<file path="config.mk">
export PLATFORM = asap7
export DESIGN_NAME = mmcm_drp_seq
export DESIGN_NICKNAME = d
export VERILOG_FILES = /design/src/rtl/mmcm_drp_seq.sv
export SDC_FILE = /design/constraint.sdc
export NUM_CORES = 1
export LEC_CHECK = 0
export BUFFER_PORTS_ARGS = -buffer_cell BUFx2_ASAP7_75t_R
export CORE_MARGIN = 2
export CORE_UTILIZATION = 48
export CORNER = TC
export CTS_BUF_LIST = BUFx8_ASAP7_75t_R
export CTS_CLUSTER_SIZE = 28
export DETAILED_ROUTE_END_ITERATION = 8
export GPL_TIMING_DRIVEN = 0
export MAX_ROUTING_LAYER = M5
export PLACE_DENSITY = 0.78
export SYNTH_ARGS = -nofsm -noshare
export SYNTH_HDL_FRONTEND = slang
export SYNTH_SLANG_ARGS = --single-unit
</file>
<file path="constraint.sdc">
# times in ps, capacitances in fF
create_clock -name clk_usb -period 270 [get_ports clk_usb]
set_clock_uncertainty 10 [all_clocks]
set_input_delay 0 -clock clk_usb [delete_from_list [all_inputs] [get_ports clk_usb]]
set_output_delay 0 -clock clk_usb [all_outputs]
set_load 10 [all_outputs]
</file>
<file path="src/rtl/mmcm_drp_seq.sv">
// rtl/mmcm_drp_seq.sv - MMCM DRP transaction sequencer with reset drive and lock wait
// Turns single-cycle register-block strobes into DEN/DRDY handshakes and tracks MMCM lock.
module mmcm_drp_seq #(
    parameter int pDRDY_TIMEOUT = 64,
    parameter int pLOCK_TIMEOUT = 50000,
    parameter int pCNT_WIDTH    = 16
) (
    input  logic        clk_usb,
    input  logic        reset_i,
    input  logic [6:0]  req_addr,
    input  logic [15:0] req_din,
    input  logic        req_den,
    input  logic        req_dwe,
    input  logic        req_reset,
    output logic [15:0] rd_data,
    output logic        busy,
    output logic        timeout,
    output logic        overrun,
    output logic        locked_o,
    output logic [6:0]  mmcm_daddr,
    output logic [15:0] mmcm_di,
    output logic        mmcm_den,
    output logic        mmcm_dwe,
    input  logic [15:0] mmcm_do,
    input  logic        mmcm_drdy,
    output logic        mmcm_rst,
    input  logic        mmcm_locked
);

    localparam logic [1:0] ST_IDLE      = 2'd0;
    localparam logic [1:0] ST_ACCESS    = 2'd1;
    localparam logic [1:0] ST_WAIT_DRDY = 2'd2;
    localparam logic [1:0] ST_LOCK_WAIT = 2'd3;

    // Expiry fires on the last counted cycle so each wait lasts exactly the timeout.
    localparam logic [pCNT_WIDTH-1:0] DRDY_LAST = pCNT_WIDTH'(pDRDY_TIMEOUT - 1);
    localparam logic [pCNT_WIDTH-1:0] LOCK_LAST = pCNT_WIDTH'(pLOCK_TIMEOUT - 1);
    localparam logic [pCNT_WIDTH-1:0] CNT_ZERO  = '0;
    localparam logic [pCNT_WIDTH-1:0] CNT_ONE   = pCNT_WIDTH'(1);

    logic [1:0]            r_state;
    logic [pCNT_WIDTH-1:0] r_cnt;
    logic                  r_is_write;
    logic                  r_lock_pending;
    logic                  r_rst_q;
    logic                  r_lock_s1;
    logic                  r_lock_s2;
    logic                  r_den;
    logic                  r_dwe;
    logic [6:0]            r_daddr;
    logic [15:0]           r_di;
    logic [15:0]           r_rd_data;
    logic                  r_timeout;
    logic                  r_overrun;

    logic w_cnt_sat;
    logic w_drdy_expire;
    logic w_lock_expire;
    logic w_release;

    assign w_cnt_sat     = &r_cnt;
    assign w_drdy_expire = (r_cnt == DRDY_LAST);
    assign w_lock_expire = (r_cnt == LOCK_LAST);
    assign w_release     = r_rst_q & ~req_reset;

    always_ff @(posedge clk_usb) begin
        if (reset_i) begin
            r_state        <= ST_IDLE;
            r_cnt          <= CNT_ZERO;
            r_is_write     <= 1'b0;
            r_lock_pending <= 1'b0;
            r_rst_q        <= 1'b0;
            r_lock_s1      <= 1'b0;
            r_lock_s2      <= 1'b0;
            r_den          <= 1'b0;
            r_dwe          <= 1'b0;
            r_daddr        <= 7'd0;
            r_di           <= 16'd0;
            r_rd_data      <= 16'd0;
            r_timeout      <= 1'b0;
            r_overrun      <= 1'b0;
        end else begin
            r_rst_q   <= req_reset;
            r_lock_s1 <= mmcm_locked;
            r_lock_s2 <= r_lock_s1;
            r_den     <= 1'b0;
            if (!w_cnt_sat) begin
                r_cnt <= r_cnt + CNT_ONE;
            end
            if (req_den && (r_state != ST_IDLE)) begin
                r_overrun <= 1'b1;
            end

            case (r_state)
                ST_IDLE: begin
                    if (req_den) begin
                        r_daddr    <= req_addr;
                        r_di       <= req_din;
                        r_dwe      <= req_dwe;
                        r_is_write <= req_dwe;
                        r_den      <= 1'b1;
                        r_timeout  <= 1'b0;
                        r_overrun  <= 1'b0;
                        r_cnt      <= CNT_ZERO;
                        r_state    <= ST_ACCESS;
                    end else if (r_lock_pending) begin
                        r_lock_pending <= 1'b0;
                        r_cnt          <= CNT_ZERO;
                        r_state        <= ST_LOCK_WAIT;
                    end
                end
                ST_ACCESS: begin
                    r_dwe   <= 1'b0;
                    r_cnt   <= CNT_ZERO;
                    r_state <= ST_WAIT_DRDY;
                end
                ST_WAIT_DRDY: begin
                    if (mmcm_drdy || w_drdy_expire) begin
                        if (!mmcm_drdy) begin
                            r_timeout <= 1'b1;
                        end else if (!r_is_write) begin
                            r_rd_data <= mmcm_do;
                        end
                        r_cnt <= CNT_ZERO;
                        // A reset release seen during the access is serviced right after it.
                        if (r_lock_pending) begin
                            r_lock_pending <= 1'b0;
                            r_state        <= ST_LOCK_WAIT;
                        end else begin
                            r_state <= ST_IDLE;
                        end
                    end
                end
                ST_LOCK_WAIT: begin
                    if (req_reset) begin
                        r_cnt   <= CNT_ZERO;
                        r_state <= ST_IDLE;
                    end else if (r_lock_s2) begin
                        r_cnt   <= CNT_ZERO;
                        r_state <= ST_IDLE;
                    end else if (w_lock_expire) begin
                        r_timeout <= 1'b1;
                        r_cnt     <= CNT_ZERO;
                        r_state   <= ST_IDLE;
                    end
                end
                default: begin
                    r_cnt   <= CNT_ZERO;
                    r_state <= ST_IDLE;
                end
            endcase

            if (w_release) begin
                r_lock_pending <= 1'b1;
            end
        end
    end

    assign rd_data    = r_rd_data;
    assign busy       = (r_state != ST_IDLE);
    assign timeout    = r_timeout;
    assign overrun    = r_overrun;
    assign locked_o   = r_lock_s2;
    assign mmcm_daddr = r_daddr;
    assign mmcm_di    = r_di;
    assign mmcm_den   = r_den;
    assign mmcm_dwe   = r_dwe;
    assign mmcm_rst   = r_rst_q;

endmodule
</file>
==> impl_metrics.yaml, run 1 <==
run_status:
  status: "finished with violations"
  violations: "negative setup slack"
timing:
  timing.final.ws_setup_ps: -9.63
  rsz0062_at_grt: "yes"
  relSlewSlack_pct: 82.6
  finalHoldViolCount: 0
  slew_viol_final: 0
  worst_slew_pin_slew_ps: 55.6
  period_share_pct: 104
  post-route-min-period_ps: 280
  finalSetupViolations: 15
  fmax_mhz: 3580
clock_tree:
  cts_buffers: 9
  cts_tree: "done"
  clk_pin_slew_ps: 16
  cts.sinks: 66
  root_buffer: "BUFx8"
  clk_latency_ps: 53
  htreeDepth: 3
  clock_path_buffers: 2
critical_path:
  critPathMaxFanout: 6
  worst_ep_arrival_time_ps: 319
  cp-end-kind: "flop"
  setup.worst_path.start_class: "flop"
  required_ps: 309
  path_class: "flop to flop"
  r2r_slack_ps: -10
final_layout:
  fillers: 334
  multi_input_area_um2: 16.8
  most-common-layout-cells: "217 x BUFx2, 65 x DFFHQNx1, 55 x INVx1"
  area_delta_synth_final_pct: 53.4
  fin_util_pct: 75.6
  finalNonFillerCells: 600
  diodes: 0
  nets: 575
  final_cell_area_um2: 60.7
  ff_latch_area_um2: 19.3
  drive_gt1_share_pct: 58.2
  layout_commonest_cell: "BUFx2"
logic_synthesis:
  synth_nets: 338
  synth_seq_cells: 66
  synth.avg_cell_area_um2: 0.136
  synthDistinctLibCells: 28
  seq_area_frac_synth_pct: 48.6
  yosysWarnings: 1
  syn-cell-area_um2: 39.6
  synth_cells: 292
global_route:
  grt_pass1_wl_um: 1620
  grt_pass1_vias: 3402
  gr-total-overflow: 0
  track_usage_pct: 9.71
  grt_max_degree: 14
placement:
  post-dp-hpwl_um: 647
  place_area_um2: 48.2
  port_buffers: 91
  dp.cells: 449
  globalplace.congestion: 0.581
pwr:
  power_density_nw_per_um2: 14400
  ir_worst_vdd_mv: 4.00
  p_leak_nw: 59.1
detailed_routing:
  via_count: 3550
  drc_errors: 0
  dr_wl_m3_um: 515
  dr.pass1.iters: 4
  wl_per_cell_um: 1.81
  detail_route.wirelength_um: 1090
  wl_m4_um: 115
  first_iter_violations: 60
  via_per_inst: 5.92
  wl_m2_um: 390
  ant_nets: 0
floorplan:
  row_count: 33
  die_area_um2: 171
  coreArea_um2: 80.4
  die_h_um: 13.1
  start_util_pct: 49.3
  die_width_um: 13.1
  ios: 92
min_path:
  min_path_type: "input pin to flop"
job:
  drv_cap: 0
==> what timing repair did <==
item                                    4_1_cts  5_1_grt
gates cloned                                  1        0
hold buffers                                101       15
pin swaps                                     6        8
setup buffers                                 9       10
hold endpoints to repair                     49        8
endpoints found under the setup margin       33       25
resized for setup                             5        6
==> flip-flops by register name (all words and copies together), names as in the netlist <==
name            cells
r_lock_s1           1
r_state             2
rd_data            16
overrun             1
mmcm_daddr          7
r_cnt              16
r_is_write          1
timeout             1
mmcm_den            1
locked_o            1
r_lock_pending      1
mmcm_dwe            1
mmcm_di            16
mmcm_rst            1
==> layer usage <==
metal	GRT usage [%]	part of all wire, %
M7	-	0
M6	-	0
M5	2.80	5.9
M4	2.95	11
M3	15.3	47
M2	15.3	36
==> power by group <==
| part | total (W) | switching, W | internal, W |
|---|---|---|---|
| Clock | 0.000254 | 0.000127 | 0.000128 |
| Sequential | 0.000347 | 0.0000122 | 0.000334 |
| Combinational | 0.000275 | 0.000169 | 0.000106 |
| Total | 0.000876 | 0.000308 | 0.000568 |
==> worst max-delay path, cell delays in order, from the launching register on <==
cell	delay, ps
DFFHQNx2	66
OR4x1	41
OR5x1	51
OA21x2	29
OA31x2	34
BUFx6f	25
AND2x4	19
==> cell usage after synthesis (all sizes together) <==
cell type   n  share of area [%]
AND3        8                1.8
AOI21       4                1.2
OA211      19                5.6
INV        57                6.3
BUF        15                3.1
AO21        6                1.3
OA21       10                2.6
AND4        3               0.77
OR5         1               0.29
AO32        1               0.29
NOR2        7                1.5
AND5        1               0.29
OA31        1               0.55
OR4         9                2.3
NOR3        1               0.41
NAND2      23                5.1
XNOR2       2               0.81
AO22       24                8.0
AND2        9                2.6
OR3        11                2.4
OAI21       8                2.4
XOR2        2               0.81
OR2         4               0.96
DFFHQN     66                 49
==> metrics by stage <==
stage / hold WS, ps / TNS (ps) / power (W) / worst slack, ps
floorplan: -15.3 / -321 / 0.000535 / -26.6
global placement: 11.9 / -697 / 0.000584 / -38.7
detailed placement: 12.6 / -721 / 0.000586 / -39.7
CTS: -31.8 / -241 / 0.000865 / -17.4
global route: 0.0433 / -236 / 0.000897 / -17.7
finish: 0.909 / -120 / 0.000876 / -9.63
==> final timing paths <==
path	from	end	cells past startpoint
max reg2reg	r_cnt[8]	r_cnt[15]	6
min	req_reset	r_lock_pending	5
min reg2reg	r_lock_s1	locked_o	1
max	r_cnt[8]	r_cnt[15]	6
==> layout make-up <==
class | instances | share of cell area, %
plain buffers | 14 | 1.87
clock buffers | 9 | 2.59
clock inverters | 7 | 1.08
inverters | 57 | 4.15
multi-input cells | 154 | 27.6
flip-flops and latches | 66 | 31.7
well taps | 66 | 3.17
repair buffers | 227 | 27.8
==> logic make-up after synthesis <==
family                 count (synthesis)  share of synthesized area [%]
XOR/XNOR                               4                           1.62
AO/OA/AOI/OAI                         73                           21.8
AND/OR/NAND/NOR                       77                           18.5
flip-flops                            66                           48.6
buffers and inverters                 72                           9.43
Note: power is estimated with default switching activity, not from simulation.
==> run 2: changes to the inputs <==
--- a/config.mk
+++ b/config.mk
@@ -15,6 +15,7 @@
 export GPL_TIMING_DRIVEN = 0
 export MAX_ROUTING_LAYER = M5
 export PLACE_DENSITY = 0.78
+export RECOVER_POWER = 100
 export SYNTH_ARGS = -nofsm -noshare
 export SYNTH_HDL_FRONTEND = slang
 export SYNTH_SLANG_ARGS = --single-unit
==> impl_metrics.yaml, run 2 (synthesis results as in run 1) <==
pwr:
  p_leak_nw: 59.1
  p_sw_w: 0.000308
  power_frac_clock_pct: 29.1
  ir_worst_vdd_mv: 4.00
  power_frac_comb_pct: 31.4
  seqPwrFrac_pct: 39.6
  p_int_w: 0.000567
  swShare_pct: 35.2
  power_density_nw_per_um2: 14400
clock_tree:
  cts.sinks: 66
  clk_latency_ps: 53
  clock_path_buffers: 2
  clk_pin_slew_ps: 16
  htreeDepth: 3
  cts_buffers: 9
  cts_tree: "done"
  root_buffer: "BUFx8"
floorplan:
  die_width_um: 13.1
  die_area_um2: 171
  die_h_um: 13.1
  ios: 92
  row_count: 33
  start_util_pct: 49.3
  coreArea_um2: 80.4
timing:
  timing.final.ws_setup_ps: -9.63
  finalSetupViolations: 15
  finalHoldViolCount: 0
  fmax_mhz: 3580
  holdWs_ps: 0.909
  post-route-min-period_ps: 280
  relSlewSlack_pct: 82.6
  fin_setup_tns_ps: -120
  slew_viol_final: 0
  period_share_pct: 104
  worst_slew_pin_slew_ps: 55.6
  rsz0062_at_grt: "yes"
min_path:
  min_path_type: "input pin to flop"
  whs_endpoint: "r_lock_pending"
  worstHoldStart: "req_reset"
  min_path_cells: 5
critical_path:
  critPathMaxFanout: 6
  cpPeakStageDelay_ps: 66
  critical_path.top_delay_family: "simple AND/OR/NAND/NOR gates"
  crit_chain: "OR4x1, OR5x1, OA21x2, OA31x2, BUFx6f, AND2x4"
  path_class: "flop to flop"
  reg2reg_to: "r_cnt[15]"
  setup.worst_path.start_class: "flop"
  required_ps: 309
  r2r_start: "r_cnt[8]"
  cp-end-kind: "flop"
  worst_ep_arrival_time_ps: 319
  path_buf_inv: 1
  r2r_slack_ps: -10
  cpMaxStageDelayCell: "DFFHQNx2"
  rr_worst_depth: 6
final_layout:
  fin_util_pct: 75.6
  diodes: 0
  most-common-layout-cells: "217 x BUFx2, 65 x DFFHQNx1, 55 x INVx1"
  ff_latch_area_um2: 19.3
  area_delta_synth_final_pct: 53.4
  nets: 575
  final_cell_area_um2: 60.7
  multi_input_area_um2: 16.7
  drive_gt1_share_pct: 58.1
  fillers: 335
  layout_commonest_cell: "BUFx2"
detailed_routing:
  via_per_inst: 5.92
  wl_m2_um: 390
  first_iter_violations: 60
  dr.pass1.iters: 4
  dr_wl_m3_um: 515
  wl_per_cell_um: 1.81
  via_count: 3550
  wl_m4_um: 115
  drc_errors: 0
  ant_nets: 0
  detail_route.wirelength_um: 1090
run_status:
  violations: "negative setup slack"
  status: "finished with violations"
job:
  drv_cap: 0
placement:
  place_area_um2: 48.2
  port_buffers: 91
  post-dp-hpwl_um: 647
  globalplace.congestion: 0.581
global_route:
  grt_pass1_wl_um: 1620
  track_usage_pct: 9.71
  gr-total-overflow: 0
  grt_pass1_vias: 3402
  grt_max_degree: 14
run 2: how the worst max path moves through the flow:
| stage | cells after the start | to | slack, ps | startpoint |
|---|---|---|---|---|
| after floorplan | 7 | r_cnt[15] | -27 | r_cnt[0] |
| after global placement | 7 | r_cnt[15] | -39 | r_cnt[0] |
| after detailed placement | 7 | r_cnt[15] | -40 | r_cnt[0] |
| after CTS | 7 | r_cnt[6] | -17 | r_cnt[2] |
| after global routing | 6 | r_cnt[4] | -18 | r_cnt[3] |
| final | 6 | r_cnt[15] | -10 | r_cnt[8] |
run 2: worst reg2reg max path, delay by kind of cell (launching register included):
family | cells | stage delay [ps]
AND/OR/NAND/NOR | 3 | 112
AO/OA/AOI/OAI | 2 | 63
flip-flops | 1 | 66
buffers and inverters | 1 | 26
run 2: final cells by class:
type	count	area share (%)
buffer	14	1.87
clock buffer	9	2.59
clock inverter	7	1.08
inverter	57	4.15
multi-input combinational	154	27.6
sequential	66	31.7
tap	66	3.17
timing repair buffer	227	27.8
run 2: stage by stage:
stage / power (W) / std cells / setup slack (ps)
global placement: 0.000584 / 449 / -38.7
finish: 0.000875 / 600 / -9.63
detailed placement: 0.000586 / 449 / -39.7
floorplan: 0.000535 / 292 / -26.6
CTS: 0.000865 / 576 / -17.4
global route: 0.000897 / 600 / -17.7
run 2: power by group through the flow:
| stage | combinational (W) | sequential (W) | clock, W |
|---|---|---|---|
| 2_1_floorplan | 0.000179 | 0.000355 | 0 |
| 3_3_place_gp | 0.000228 | 0.000356 | 0 |
| 3_5_place_dp | 0.000229 | 0.000357 | 0 |
| 4_1_cts | 0.000266 | 0.000346 | 0.000253 |
| 5_1_grt | 0.000285 | 0.000347 | 0.000264 |
| 6_report | 0.000274 | 0.000347 | 0.000254 |
run 2: repair_timing:
item,4_1_cts,5_1_grt
hold endpoints to repair,49,8
pin swaps,6,8
endpoints found under the setup margin,33,25
cloned,1,0
setup buffers,9,10
gates resized for setup,5,6
hold buffers,101,15
run 2: routing by layer:
metal	part of all wire, %	global-route usage, %	vias to the layer above
M7	0	-	-
M6	0	-	0
M5	5.9	2.80	0
M4	11	2.95	63
M3	47	15.3	183
M2	36	15.3	1854
M1	-	-	1450
==> run 3: changes to the inputs <==
--- a/config.mk
+++ b/config.mk
@@ -6,6 +6,7 @@
 export NUM_CORES = 1
 export LEC_CHECK = 0
 export BUFFER_PORTS_ARGS = -buffer_cell BUFx2_ASAP7_75t_R
+export CAP_MARGIN = 30
 export CORE_MARGIN = 2
 export CORE_UTILIZATION = 48
 export CORNER = TC
@@ -16,6 +17,7 @@
 export MAX_ROUTING_LAYER = M5
 export PLACE_DENSITY = 0.78
 export RECOVER_POWER = 100
+export SETUP_SLACK_MARGIN = 50.0
 export SYNTH_ARGS = -nofsm -noshare
 export SYNTH_HDL_FRONTEND = slang
 export SYNTH_SLANG_ARGS = --single-unit
==> impl_metrics.yaml, run 3 (synthesis results as in run 1) <==
critical_path:
  path_buf_inv: 2
  cpMaxStageDelayCell: "DFFHQNx1"
  critical_path.top_delay_family: "simple AND/OR/NAND/NOR gates"
  cpPeakStageDelay_ps: 61
  required_ps: 309
  setup.worst_path.start_class: "flop"
  crit_chain: "OR4x1, BUFx6f, OR5x1, OA21x2, OA31x2, BUFx6f, OA21x2"
  cp-end-kind: "flop"
  critPathMaxFanout: 6
  path_class: "flop to flop"
  worst_ep_arrival_time_ps: 332
global_route:
  gr-total-overflow: 0
  grt_max_degree: 13
  grt_pass1_wl_um: 1660
  track_usage_pct: 9.95
  grt_pass1_vias: 3462
final_layout:
  drive_gt1_share_pct: 58.6
  diodes: 0
  most-common-layout-cells: "220 x BUFx2, 66 x DFFHQNx1, 57 x INVx1"
  final_cell_area_um2: 61.0
  area_delta_synth_final_pct: 54.2
  fillers: 341
  nets: 572
  layout_commonest_cell: "BUFx2"
  fin_util_pct: 76.0
clock_tree:
  htreeDepth: 3
  cts_tree: "done"
  clk_pin_slew_ps: 16
  clk_latency_ps: 53
  root_buffer: "BUFx8"
  cts_buffers: 9
  clock_path_buffers: 2
  cts.sinks: 66
run_status:
  violations: "negative setup slack"
  status: "finished with violations"
placement:
  globalplace.congestion: 0.581
  port_buffers: 91
  dp_slack_ps: -38.9
  place_area_um2: 48.5
  post-dp-hpwl_um: 650
detailed_routing:
  drc_errors: 0
  via_per_inst: 6.02
  via_count: 3592
  detail_route.wirelength_um: 1090
  dr.pass1.iters: 2
  first_iter_violations: 57
  ant_nets: 0
  wl_per_cell_um: 1.82
timing:
  worst_slew_pin_slew_ps: 63.8
  period_share_pct: 109
  post-route-min-period_ps: 294
  fmax_mhz: 3400
  finalHoldViolCount: 0
  timing.final.ws_setup_ps: -23.9
  fin_setup_tns_ps: -330
  relSlewSlack_pct: 80.1
  slew_viol_final: 0
  rsz0062_at_grt: "yes"
  finalSetupViolations: 17
pwr:
  p_leak_nw: 57.4
  power_density_nw_per_um2: 14500
  ir_worst_vdd_mv: 6.02
floorplan:
  start_util_pct: 49.3
  die_h_um: 13.1
  ios: 92
  die_width_um: 13.1
  row_count: 33
  die_area_um2: 171
  coreArea_um2: 80.4
job:
  drv_cap: 0
min_path:
  min_path_type: "input pin to flop"
-- run 3: final timing paths --
kind | endpoint | slack (ps) | from | depth (start not counted)
worst max-delay path | r_cnt[4] | -24 | r_cnt[2] | 7
worst min-delay path | overrun | 0.8 | req_den | 4
worst max register to register | r_cnt[4] | -24 | r_cnt[2] | 7
worst min register to register | locked_o | 39 | r_lock_s1 | 1
-- run 3: final cells by class --
class	instances	area [um^2]	share of cell area, %
Buffer	15	1.34	2.20
Clock buffer	10	1.75	2.87
Clock inverter	6	0.496	0.812
Inverter	57	2.49	4.08
Multi-Input combinational cell	155	17.3	28.3
Sequential cell	66	19.2	31.5
Tap cell	66	1.92	3.15
Timing Repair Buffer	222	16.5	27.0
-- run 3: layer usage --
metal  GRT usage (%)  wire, um  up-vias
M1                 -         -     1445
M5              3.96        62        0
M4              2.95       136       52
M6                 -         0        0
M3              14.7       512      236
M7                 -         0        -
M2              15.9       376     1859
-- run 3: stage by stage --
step	hold slack, ps	power [W]	cells
floorplan	-15.3	0.000540	292
global placement	12.1	0.000590	449
detailed placement	12.7	0.000592	449
CTS	-7.35	0.000882	581
global route	0.545	0.000907	597
finish	0.812	0.000886	597
-- run 3: what timing repair did --
item	in CTS	in global routing
pin swaps	23	5
setup buffers	11	1
endpoints found under the setup margin	55	57
cloned	4	0
hold endpoints to repair	49	15
gates resized for setup	19	10
hold buffers	101	15
-- run 3: power breakdown --
part,total [W],internal (W),switching (W),leakage (nW)
Combinational,0.000285,0.000112,0.000172,39.8
Clock,0.000253,0.000135,0.000117,2.95
Sequential,0.000348,0.000335,0.0000134,14.7
Total,0.000886,0.000582,0.000303,57.4
-- run 3: worst register-to-register path, stage by stage (launching register included) --
cell	delay, ps
DFFHQNx1	61
OR4x1	42
BUFx6f	21
OR5x1	49
OA21x2	28
OA31x2	34
BUFx6f	25
OA21x2	18
